--- src/rtl/jpeg_pkg.sv ---
// jpeg_pkg: shared FSM states, error codes and marker bytes
// for the JPEG capture-path frame sequencer.
package jpeg_pkg;

  typedef enum logic [2:0] {
    ST_IDLE,
    ST_ARM,
    ST_ENCODE,
    ST_DRAIN,
    ST_ERROR
  } frame_state_t;

  typedef enum logic [1:0] {
    ERR_NONE = 2'b00,
    ERR_SOI  = 2'b01,
    ERR_EOI  = 2'b10,
    ERR_OVF  = 2'b11
  } err_code_t;

  localparam logic [7:0] JPEG_MARK_FF = 8'hFF;
  localparam logic [7:0] JPEG_SOI_LO  = 8'hD8;
  localparam logic [7:0] JPEG_EOI_LO  = 8'hD9;

endpackage

--- src/rtl/jpeg_marker_chk.sv ---
// jpeg_marker_chk: SOI/EOI marker checks on the encoder byte
// stream; keeps the previous accepted byte for the EOI pair.
module jpeg_marker_chk
  import jpeg_pkg::*;
(
  input  logic        clk,
  input  logic        rst,
  input  logic        byte_vld,
  input  logic        byte_last,
  input  logic [7:0]  byte_data,
  input  logic [23:0] byte_idx,
  output logic        soi_bad,
  output logic        eoi_bad
);

  logic [7:0] prev_q;
  logic [7:0] prev_d;

  always_comb begin
    prev_d = prev_q;
    if (byte_vld) prev_d = byte_data;
  end

  always_ff @(posedge clk) begin
    if (rst) prev_q <= '0;
    else     prev_q <= prev_d;
  end

  // Flags are only meaningful while byte_vld is high.
  always_comb begin
    soi_bad = 1'b0;
    if (byte_idx == 24'd0)
      soi_bad = (byte_data != JPEG_MARK_FF);
    else if (byte_idx == 24'd1)
      soi_bad = (byte_data != JPEG_SOI_LO);
    eoi_bad = byte_last &&
              !((prev_q == JPEG_MARK_FF) &&
                (byte_data == JPEG_EOI_LO) &&
                (byte_idx >= 24'd3));
  end

endmodule

--- src/rtl/jpeg_frame_ctrl.sv ---
// jpeg_frame_ctrl: frame sequencer (start, byte monitor, UART drain).
// Optional watchdog enabled with `define JPEG_FRAME_CTRL_WDT_EN.
module jpeg_frame_ctrl
  import jpeg_pkg::*;
#(
  parameter logic [23:0] MAX_BYTES  = 24'd1_048_575,
  parameter logic [31:0] WDT_CYCLES = 32'd100_000_000
) (
  input  logic        sys_clk,
  input  logic        rst,
  input  logic        start_req,
  output logic        enc_start,
  input  logic        byte_vld,
  input  logic [7:0]  byte_data,
  input  logic        byte_last,
  input  logic        uart_busy,
  output logic        busy,
  output logic        done,
  output logic        err,
  output logic [1:0]  err_code,
  output logic [23:0] frame_len
);

  frame_state_t state_q, state_d;
  err_code_t    code_q, code_d;
  logic [23:0]  cnt_q, cnt_d;
  logic         start_prev_q;
  logic         enc_start_q, enc_start_d;
  logic         busy_q, busy_d;
  logic         done_q, done_d;
  logic         err_q, err_d;
  logic         start_edge;
  logic         acc;
  logic         soi_bad;
  logic         eoi_bad;
  logic         wdt_trip;

  assign start_edge = start_req & ~start_prev_q;
  assign acc = byte_vld && (state_q == ST_ENCODE);

  jpeg_marker_chk u_chk (
    .clk       (sys_clk),
    .rst       (rst),
    .byte_vld  (acc),
    .byte_last (byte_last),
    .byte_data (byte_data),
    .byte_idx  (cnt_q),
    .soi_bad   (soi_bad),
    .eoi_bad   (eoi_bad)
  );

`ifdef JPEG_FRAME_CTRL_WDT_EN
  logic [31:0] wdt_q, wdt_d;

  always_comb begin
    wdt_d = wdt_q;
    if (state_q == ST_ARM)
      wdt_d = '0;
    else if (state_q == ST_ENCODE ||
             state_q == ST_DRAIN)
      wdt_d = wdt_q + 32'd1;
  end

  always_ff @(posedge sys_clk) begin
    if (rst) wdt_q <= '0;
    else     wdt_q <= wdt_d;
  end

  assign wdt_trip = (wdt_q >= WDT_CYCLES - 32'd1);
`else
  logic wdt_unused;
  assign wdt_unused = ^WDT_CYCLES;
  assign wdt_trip = 1'b0;
`endif

  always_comb begin
    state_d = state_q;
    code_d  = code_q;
    cnt_d   = cnt_q;
    unique case (state_q)
      ST_IDLE, ST_ERROR: begin
        if (start_edge) begin
          state_d = ST_ARM;
          code_d  = ERR_NONE;
          cnt_d   = '0;
        end
      end
      ST_ARM: state_d = ST_ENCODE;
      ST_ENCODE: begin
        if (acc) begin
          cnt_d = cnt_q + 24'd1;
          if (soi_bad) begin
            state_d = ST_ERROR;
            code_d  = ERR_SOI;
          end else if (cnt_q >= MAX_BYTES) begin
            state_d = ST_ERROR;
            code_d  = ERR_OVF;
          end else if (eoi_bad) begin
            state_d = ST_ERROR;
            code_d  = ERR_EOI;
          end else if (byte_last) begin
            state_d = ST_DRAIN;
          end
        end else if (wdt_trip) begin
          state_d = ST_ERROR;
          code_d  = ERR_OVF;
        end
      end
      ST_DRAIN: begin
        if (!uart_busy) begin
          state_d = ST_IDLE;
        end else if (wdt_trip) begin
          state_d = ST_ERROR;
          code_d  = ERR_OVF;
        end
      end
      default: state_d = ST_IDLE;
    endcase
  end

  // Outputs are decoded from the next state so they line up with it.
  always_comb begin
    enc_start_d = (state_d == ST_ARM);
    busy_d      = (state_d == ST_ARM) ||
                  (state_d == ST_ENCODE) ||
                  (state_d == ST_DRAIN);
    done_d      = (state_q == ST_DRAIN) &&
                  (state_d == ST_IDLE);
    err_d       = (state_d == ST_ERROR);
  end

  always_ff @(posedge sys_clk) begin
    if (rst) begin
      state_q      <= ST_IDLE;
      code_q       <= ERR_NONE;
      cnt_q        <= '0;
      start_prev_q <= 1'b1;
      enc_start_q  <= 1'b0;
      busy_q       <= 1'b0;
      done_q       <= 1'b0;
      err_q        <= 1'b0;
    end else begin
      state_q      <= state_d;
      code_q       <= code_d;
      cnt_q        <= cnt_d;
      start_prev_q <= start_req;
      enc_start_q  <= enc_start_d;
      busy_q       <= busy_d;
      done_q       <= done_d;
      err_q        <= err_d;
    end
  end

  assign enc_start = enc_start_q;
  assign busy      = busy_q;
  assign done      = done_q;
  assign err       = err_q;
  assign err_code  = code_q;
  assign frame_len = cnt_q;

endmodule
--- config.mk ---
export PLATFORM = asap7
export DESIGN_NAME = jpeg_frame_ctrl
export DESIGN_NICKNAME = d
export VERILOG_FILES = /design/src/rtl/jpeg_pkg.sv /design/src/rtl/jpeg_marker_chk.sv /design/src/rtl/jpeg_frame_ctrl.sv
export SDC_FILE = /design/constraint.sdc
export NUM_CORES = 1
export LEC_CHECK = 0
export BUFFER_PORTS_ARGS = -buffer_cell BUFx2_ASAP7_75t_R
export CAP_MARGIN = 10
export CELL_PAD_IN_SITES_DETAIL_PLACEMENT = 1
export CELL_PAD_IN_SITES_GLOBAL_PLACEMENT = 1
export CORE_MARGIN = 0.75
export CORE_UTILIZATION = 43
export CORNER = BC
export CTS_CLUSTER_SIZE = 8
export DETAILED_ROUTE_END_ITERATION = 12
export MAX_ROUTING_LAYER = M5
export PLACE_DENSITY = 0.77
export SLEW_MARGIN = 20
export SYNTH_ARGS = -nofsm -noshare
export SYNTH_HDL_FRONTEND = slang
export SYNTH_SLANG_ARGS = --single-unit
--- constraint.sdc ---
# times in ps, capacitances in fF
create_clock -name sys_clk -period 280 [get_ports sys_clk]
set_input_delay 14 -clock sys_clk [delete_from_list [all_inputs] [get_ports sys_clk]]
set_output_delay 14 -clock sys_clk [all_outputs]
set_load 5 [all_outputs]
Yosys cells after proc, flatten, opt, wreduce, memory -nomap -nowiden
Index checks and enable logic that the tools add are counted.
{ "totals": {"reg_bits": 42, "word_cells": 64, "out_inout_bits": 30} }
{ "op_classes": {"eq_ne": 16, "n_mux": 19, "reduce_logical": 15, "n_bitwise": 2, "magnitude_cmp": 2, "add_sub_neg": 1} }
{ "ops": {"columns": ["cell", "n"], "rows": [
  ["two-way mux 24 bit", 2],
  ["one-hot mux 24 bit (2 select lines)", 1],
  ["adder 24 x 1 -> 24 bit, second input constant", 1],
  ["equality test 24 x 1 -> 1 bit, second input constant", 1],
  ["greater-or-equal comparator 24 x 2 -> 1 bit, second input constant", 1],
  ["greater-or-equal comparator 24 x 20 -> 1 bit, second input constant", 1],
  ["zero test 24 bit", 1],
  ["two-way mux 3 bit", 7],
  ["equality test 8 bit, second input constant", 2],
  ["!= test 8 bit, second input constant", 2],
  ["equality test 3 x 2 -> 1 bit, second input constant", 4],
  ["one-hot mux 3 bit (4 select lines)", 1],
  ["two-way mux 2 bit", 5],
  ["equality test 3 x 1 -> 1 bit, second input constant", 2],
  ["equality test 3 bit, second input constant", 2],
  ["zero test 3 bit", 2],
  ["logical AND 1 bit", 5],
  ["!= test 2 bit, second input constant", 2],
  ["!= test 4 x 3 -> 1 bit, second input constant", 1],
  ["one-hot mux 2 bit (2 select lines)", 1],
  ["AND reduction 4 bit", 1],
  ["AND reduction 3 bit", 1],
  ["logical OR 1 bit", 2],
  ["two-way mux 1 bit", 2],
  ["other kinds (5)", 5]
]} }

Depth between registers and ports, before layout
Gate-level depths: netlist of the first run.
{ "logic_depth": {"word_depth": 13, "ltp_mapped": 7, "ltp_nobuf": 6} }

Modules after synthesis
A second synthesis of the first run with hierarchy kept.
{ "unflattened": {"cells_unflattened": 255, "hier_area_um2": 31.930} }
{ "modules_own_cells": {"columns": ["mod", "area_each_um2", "n_inst", "cells_each"], "rows": [
  ["jpeg_frame_ctrl", 24.990, 1, 196],
  ["jpeg_marker_chk", 6.940, 1, 59]
]} }

Worst setup path after synthesis of the first run
OpenSTA, ideal clock, no wires.
{ "synth_path": {"kind": "reg2reg", "start": "reg cnt_q[5], in the netlist frame_len[5]", "end": "reg cnt_q[23], in the netlist frame_len[23]", "stages_incl_launch_ff": 7, "setup_slack_ps": 52.4, "t_arrival_ps": 212.7, "setup_ps": 14.9, "cell_sequence": "DFFHQNx1 > OR4x2 > OR3x2 > OR3x2 > OR5x1 > XNOR2x1 > AND2x4"} }
{ "synth_via": {"elab_chain_len": 3} }
{ "synth_lines": {"columns": ["item", "line_no", "text"], "rows": [
  ["start: declaration", "jpeg_frame_ctrl.sv:26", "logic [23:0] cnt_q, cnt_d;"],
  ["start signal: assignment", "jpeg_frame_ctrl.sv:145", "cnt_q <= cnt_d;"],
  ["adder 24 x 1 -> 24 bit", "jpeg_frame_ctrl.sv:91", "cnt_d = cnt_q + 24'd1;"],
  ["two-way mux 24 bit", "jpeg_frame_ctrl.sv:90", "if (acc) begin"],
  ["one-hot mux 24 bit (2 select lines)", "jpeg_frame_ctrl.sv:80", "unique case (state_q)"]
]} }
Every way passes these cells. The select of a mux whose other input is x is not followed.
A chain may end at the register's enable or synchronous reset.

Worst setup path in the final report of the first run
Ends and elaborated chain as after synthesis.

==> impl_metrics.py, run 1 <==
metrics = {
    "status": {
        "status": "finished, final reports clean",
    },
    "global_routing": {
        "grt_pass1_wl_um": 995,
        "grt_overflow": 0,
        "grt_usage_pct": 9.95,
        "grt_max_degree": 22,
        "grt_pass1_vias": 2347,
    },
    "synth": {
        "synth_cell_types": 28,
        "synth_seq_cells": 41,
        "synth.avg_cell_area_um2": 0.123,
        "syn_nets": 270,
        "synth_sequential_area_ratio_pct": 38.0,
        "syn-cell-area_um2": 31.4,
        "netlist_instances": 256,
        "yosysWarnings": 1,
    },
    "clock_tree": {
        "cts_tree": "done",
        "cts_num_sinks": 41,
        "cts_max_level": 2,
        "cts_buffers": 5,
        "clockRootBuffer": "BUFx2",
        "clk_latency_ps": 40,
        "cts.reportedPaths.clkPinSlew_ps": 28,
        "clk_path_buf_depth": 2,
    },
    "power_and_ir_drop": {
        "p_comb_share_pct": 7.5,
        "p_leak_uw": 0.0244,
        "pwr_density_cell_mw_per_mm2": 9990,
        "seqPwrFrac_pct": 59.4,
        "switching_share_pct": 24.2,
        "internal_power_uw": 283,
        "power.switching_uw": 90.4,
        "clock_power_share_pct": 33.1,
        "ir_drop_v": 0.00282,
    },
    "route": {
        "drt-initial-drc-count": 31,
        "wl_um": 605,
        "vias_per_cell": 6.14,
        "route.vias.total": 2290,
        "routedWlPerCell_um": 1.62,
        "drc": 0,
        "firstDrtPassIters": 3,
        "ant_nets": 0,
    },
    "placement": {
        "dpl_worst_slack_ps": 44.2,
        "io_buffer_count": 43,
        "place_hpwl_um": 461,
        "place_congestion": 0.580,
        "dpl-instance-area_um2": 35.9,
    },
    "sta": {
        "post-route-period-util_pct": 84.3,
        "fin_crit_ps": 236,
        "fin_setup_tns_ps": 0,
        "worst_pin_slew_ps": 113,
        "fmax_mhz": 4240,
        "setup_viol": 0,
        "relSlewSlack_pct": 64.6,
        "setup_ws_ps": 43.9,
        "slew_viol_final": 0,
        "clock_skew_ps": 3.75,
        "hold_viol": 0,
        "rsz0062_at_grt": "no",
    },
    "die": {
        "die_w_um": 10.1,
        "coreArea_um2": 71.4,
        "start_util_pct": 44.0,
        "rows": 31,
        "ios": 44,
        "die-area_um2": 101,
        "die_y_um": 10.1,
    },
    "finish": {
        "regArea_um2": 12.0,
        "fin_area_um2": 37.4,
        "multi_input_area_um2": 17.2,
        "fillCellCount": 542,
        "diodes": 0,
        "final_layout_size_suffix_gt1_share_pct": 37.9,
        "syn2layout_area_growth_pct": 19.1,
        "nets": 325,
    },
    "worst_setup_path": {
        "cp.required_ps": 312,
        "worstSetupStartpointType": "flop",
        "crit_fanout": 7,
        "worstSetupPathType": "flop to flop",
        "critPathCaptureType": "flop",
        "regToRegSetupSlack_ps": 44,
        "crit_arrival_ps": 268,
    },
    "flow_run": {
        "cap_violations": 0,
    },
    "min_path": {
        "hp-class": "primary input to flop",
    },
}
## power groups by stage
stage | combinational (uW) | clock (uW) | sequential (uW)
finish | 28.1 | 124 | 222
floorplan | 17.3 | 0 | 231
CTS | 28.0 | 125 | 222
detailed placement | 24.6 | 0 | 231
global placement | 24.5 | 0 | 231
global route | 29.6 | 130 | 222
## Yosys cell counts
cell | count | area, um^2
AND2x4 | 1 | 0.146
AO211x2 | 1 | 0.233
OR3x4 | 3 | 0.394
OR2x2 | 6 | 0.525
AND4x1 | 9 | 0.919
AND3x1 | 15 | 1.31
NOR2x1 | 10 | 0.875
NAND3x1 | 1 | 0.160
OA211x2 | 11 | 1.28
AO31x2 | 1 | 0.233
OR4x2 | 2 | 0.233
INVx1 | 40 | 1.75
OA21x2 | 4 | 0.408
BUFx2 | 8 | 0.583
OR3x1 | 15 | 1.31
NAND2x1 | 25 | 2.19
OA33x2 | 1 | 0.146
AOI21x1 | 5 | 0.583
AND2x2 | 16 | 1.40
OR5x1 | 4 | 0.467
OR3x2 | 3 | 0.306
OAI21x1 | 5 | 0.583
XNOR2x2 | 6 | 0.962
AO21x1 | 8 | 0.700
DFFHQNx1 | 41 | 12.0
OR4x1 | 9 | 0.919
XNOR2x1 | 3 | 0.525
AND5x1 | 3 | 0.350
## area by class of cell
class | instances | share of cell area (%)
tap | 62 | 4.83
multi-input combinational | 167 | 45.8
clock buffer | 6 | 1.60
sequential | 41 | 31.9
inverter | 40 | 4.67
clock inverter | 1 | 0.195
timing repair buffer | 56 | 10.9
## repair_timing
action | 4_1_cts | 5_1_grt
setup buffers | 0 | 0
endpoints found under the hold margin | 15 | 1
endpoints found under the setup margin | 0 | 0
resized for setup | 0 | 0
hold buffers | 11 | 1
## registers in the layout, summed over array words and instances, names as in the netlist
name	cells
busy	1
done	1
enc_start	1
err_code	2
frame_len	24
start_prev_q	1
state_q	3
u_chk.prev_q	8
## placed cells by master (no fill, tap or decap)
cell      synthesis  final
AO211x2           1      1
AOI21x1           5      5
OA21x2            4      4
DFFHQNx1         41     41
INVx1            40     40
OR2x2             6      6
XNOR2x2           6      6
NOR2x1           10     10
OR3x2             3      3
AND5x1            3      3
OAI21x1           5      5
XNOR2x1           3      3
NAND3x1           1      1
AND2x4            1      1
AND2x2           16     16
OR3x4             3      3
OR4x2             2      2
OR5x1             4      4
BUFx2             8     60
BUFx3             0      1
OA33x2            1      1
AND3x1           15     15
AO21x1            8      8
NAND2x1          25     25
OR3x1            15     15
INVx3             0      1
BUFx12            0      1
AO31x2            1      1
OA211x2          11     11
OR4x1             9      9
AND4x1            9      9
## critical path, stage by stage (launching register included)
cell and delay [ps]:
DFFHQNx1 56, OR4x2 44, OR3x2 32, OR3x2 31, OR5x1 38, XNOR2x1 11, AND2x4 15
## path summary, 6_finish.rpt
kind | startpoint | end | cells past startpoint
worst max-delay path | frame_len[5]$_SDFFE_PP0P_ | frame_len[23]$_SDFFE_PP0P_ | 6
worst min-delay path | rst | busy$_SDFF_PP0_ | 3
worst max register to register | frame_len[5]$_SDFFE_PP0P_ | frame_len[23]$_SDFFE_PP0P_ | 6
worst min register to register | frame_len[19]$_SDFFE_PP0P_ | frame_len[19]$_SDFFE_PP0P_ | 1
## routing by layer
layer / track usage [%] / routed length [um] / part of all wire (%) / vias to the layer above
M4: 2.45 / 29 / 4.8 / 28
M2: 16.3 / 257 / 42 / 1213
M7: - / 0 / 0 / -
M6: - / 0 / 0 / 0
M5: 2.39 / 18 / 3.0 / 0
M3: 16.0 / 300 / 50 / 77
M1: - / - / - / 972
## cells by family (layout without fill, tap and decap cells)
family | count (synthesis) | count (layout) | share of synthesized area [%]
and+or+nand+nor | 122 | 122 | 36.6
buffers and inverters | 48 | 103 | 7.42
DFF | 41 | 41 | 38.0
AOI/OAI and AO/OA | 36 | 36 | 13.3
xor gates and xnor gates | 9 | 9 | 4.73
## per-stage QoR
step                      cells  hold WS, ps  utilization [%]  total power (uW)
after floorplan             256         19.2                -               248
after global placement      354         33.5             50.3               255
after detailed placement    354         33.7             50.3               255
after CTS                   372        0.110             52.3               375
after global routing        373        0.921             52.4               382
final                       373         3.31             52.4               374
(Power assumes the default switching activity.)
==> run 2: changes to the inputs <==
Settings changed: CORE_UTILIZATION 43 to 39, PLACE_DENSITY 0.77 to 0.74.
Clock period 280 ps to 190 ps, I/O delays scaled along.
==> run 2 against run 1 <==
Routed wire length rose by 17%; global-route usage grew 0.78 points; die area rose by 8.7%; critical endpoint is now frame_len[17]$_SDFFE_PP0P_; sequential share of layout area fell by 5.0 points; clock power is 81% higher; critical path depth unchanged; sequential cell count did not move; clock skew rose by 0.53 ps; register-to-register slack got worse by 66 ps; clock-buffer cell count grew 2; the run now ends with setup timing unresolved; worst setup slack worse by 66 ps.
==> impl_metrics.py, run 2 (synthesis gave the netlist of run 1 again) <==
metrics = {
    "die": {
        "rows": 33,
        "ios": 44,
        "coreArea_um2": 79.9,
        "die_w_um": 10.5,
        "die-area_um2": 110,
        "die_y_um": 10.5,
        "start_util_pct": 39.4,
    },
    "placement": {
        "dpl_worst_slack_ps": -21.2,
        "place_congestion": 0.573,
        "io_buffer_count": 43,
        "dpl-instance-area_um2": 40.7,
        "place_hpwl_um": 529,
    },
    "worst_setup_path": {
        "crit_arrival_ps": 245,
        "worstSetupPathType": "flop to flop",
        "cp.required_ps": 223,
        "rr_worst_depth": 6,
        "worstSetupStartpointType": "flop",
        "critPathCaptureType": "flop",
        "crit_fanout": 4,
        "regToRegSetupSlack_ps": -22,
    },
    "sta": {
        "post-route-period-util_pct": 112,
        "hold_viol": 0,
        "worst_pin_slew_ps": 37.5,
        "clock_skew_ps": 4.28,
        "fin_crit_ps": 212,
        "slew_viol_final": 0,
        "fmax_mhz": 4720,
        "setup_viol": 20,
        "setup_ws_ps": -22.1,
        "holdWs_ps": 2.39,
        "rsz0062_at_grt": "yes",
        "relSlewSlack_pct": 88.3,
    },
    "finish": {
        "fin_area_um2": 44.6,
        "largest_reg_flops": 24,
        "final_common_cell": "BUFx2",
        "final_layout_size_suffix_gt1_share_pct": 51.6,
        "final_cell_mix": "BUFx2, BUFx3, INVx1",
        "nets": 397,
        "fillCellCount": 613,
        "diodes": 0,
        "syn2layout_area_growth_pct": 42.0,
    },
    "power_and_ir_drop": {
        "ir_drop_v": 0.00574,
        "p_leak_uw": 0.0355,
        "p_comb_share_pct": 8.7,
        "power.switching_uw": 138,
        "pwr_density_cell_mw_per_mm2": 13500,
        "power_uw": 603,
        "internal_power_uw": 465,
        "clock_power_share_pct": 37.1,
        "seqPwrFrac_pct": 54.2,
        "switching_share_pct": 22.9,
    },
    "clock_tree": {
        "cts_buffers": 5,
        "cts.reportedPaths.clkPinSlew_ps": 30,
        "cts_num_sinks": 41,
        "cts_max_level": 2,
        "clk_path_buf_depth": 2,
        "clockRootBuffer": "BUFx2",
        "clk_latency_ps": 41,
        "cts_tree": "done",
    },
    "route": {
        "vias_per_cell": 5.91,
        "drc": 0,
        "ant_nets": 0,
        "route.vias.total": 2660,
        "wl_um": 707,
        "drt-initial-drc-count": 48,
        "firstDrtPassIters": 3,
        "routedWlPerCell_um": 1.57,
    },
    "global_routing": {
        "grt_overflow": 0,
        "grt_max_degree": 17,
        "grt_pass1_vias": 2729,
        "grt_usage_pct": 10.7,
        "grt_pass1_wl_mm": 1.18,
    },
    "min_path": {
        "hold_path_depth": 3,
        "hp-class": "primary input to flop",
    },
    "status": {
        "status": "complete, but fails checks",
        "violations": "setup timing",
    },
    "flow_run": {
        "cap_violations": 0,
    },
}
run 2: changes by cell type in the layout (fill, tap and decap cells not counted):
cell	previous run	this run
NAND2x1	25	23
INVx3	1	0
NAND2x2	0	2
BUFx3	1	62
DFFHQNx2	0	4
AND5x1	3	2
BUFx2	60	67
BUFx12	1	2
DFFHQNx1	41	37
BUFx6f	0	5
AND5x2	0	1
run 2: layout make-up:
class | count | area [um^2] | share of cell area (%)
clock buffers | 8 | 0.904 | 2.02
inverters | 40 | 1.75 | 3.92
multi-input cells | 167 | 17.5 | 39.1
flip-flops and latches | 41 | 12.0 | 26.9
well taps | 66 | 1.92 | 4.31
repair buffers | 128 | 10.6 | 23.7
run 2: stage by stage:
stage / util (%) / setup TNS [ps] / cells
floorplan: - / -296 / 256
global placement: 50.9 / -240 / 410
detailed placement: 50.9 / -287 / 410
CTS: 55.5 / -184 / 448
global route: 55.9 / -296 / 450
finish: 55.9 / -186 / 450
run 2: metal layers:
| metal | part of all wire, % | GRT usage (%) | vias up | wire length (um) |
|---|---|---|---|---|
| M6 | 0 | - | 0 | 0 |
| M1 | - | - | 1119 | - |
| M4 | 4.5 | 2.10 | 25 | 32 |
| M3 | 51 | 17.5 | 93 | 358 |
| M5 | 2.7 | 2.49 | 0 | 19 |
| M2 | 42 | 17.8 | 1423 | 296 |
| M7 | 0 | - | - | 0 |
run 2: final timing paths:
path                              startpoint                      endpoint
hold / removal                  byte_data[1]  u_chk.prev_q[1]$_SDFFE_PP0P_
hold reg to reg   frame_len[19]$_SDFFE_PP0P_    frame_len[19]$_SDFFE_PP0P_
setup reg to reg   frame_len[5]$_SDFFE_PP0P_    frame_len[17]$_SDFFE_PP0P_
setup / recovery   frame_len[5]$_SDFFE_PP0P_    frame_len[17]$_SDFFE_PP0P_
run 2: power groups by stage:
stage          Combinational (uW)  Sequential [uW]  Clock, uW
3_3_place_gp                 42.3              340          0
4_1_cts                      52.5              327        227
3_5_place_dp                 42.5              340          0
5_1_grt                      55.1              327        236
6_report                     52.7              327        224
2_1_floorplan                26.2              340          0
run 2: repair_timing:
action | 4_1_cts | 5_1_grt
endpoints found under the hold margin | 16 | 1
hold buffers | 17 | 1
pin swaps | 23 | 19
setup buffers | 13 | 4
setup endpoints to repair | 22 | 28
gates resized for setup | 8 | 4
run 2: critical path: stages, from the launching register on:
cell,delay (ps)
DFFHQNx2,50
OR4x2,34
OR3x2,27
OR3x2,28
OR3x2,28
XNOR2x2,21
AND2x2,14
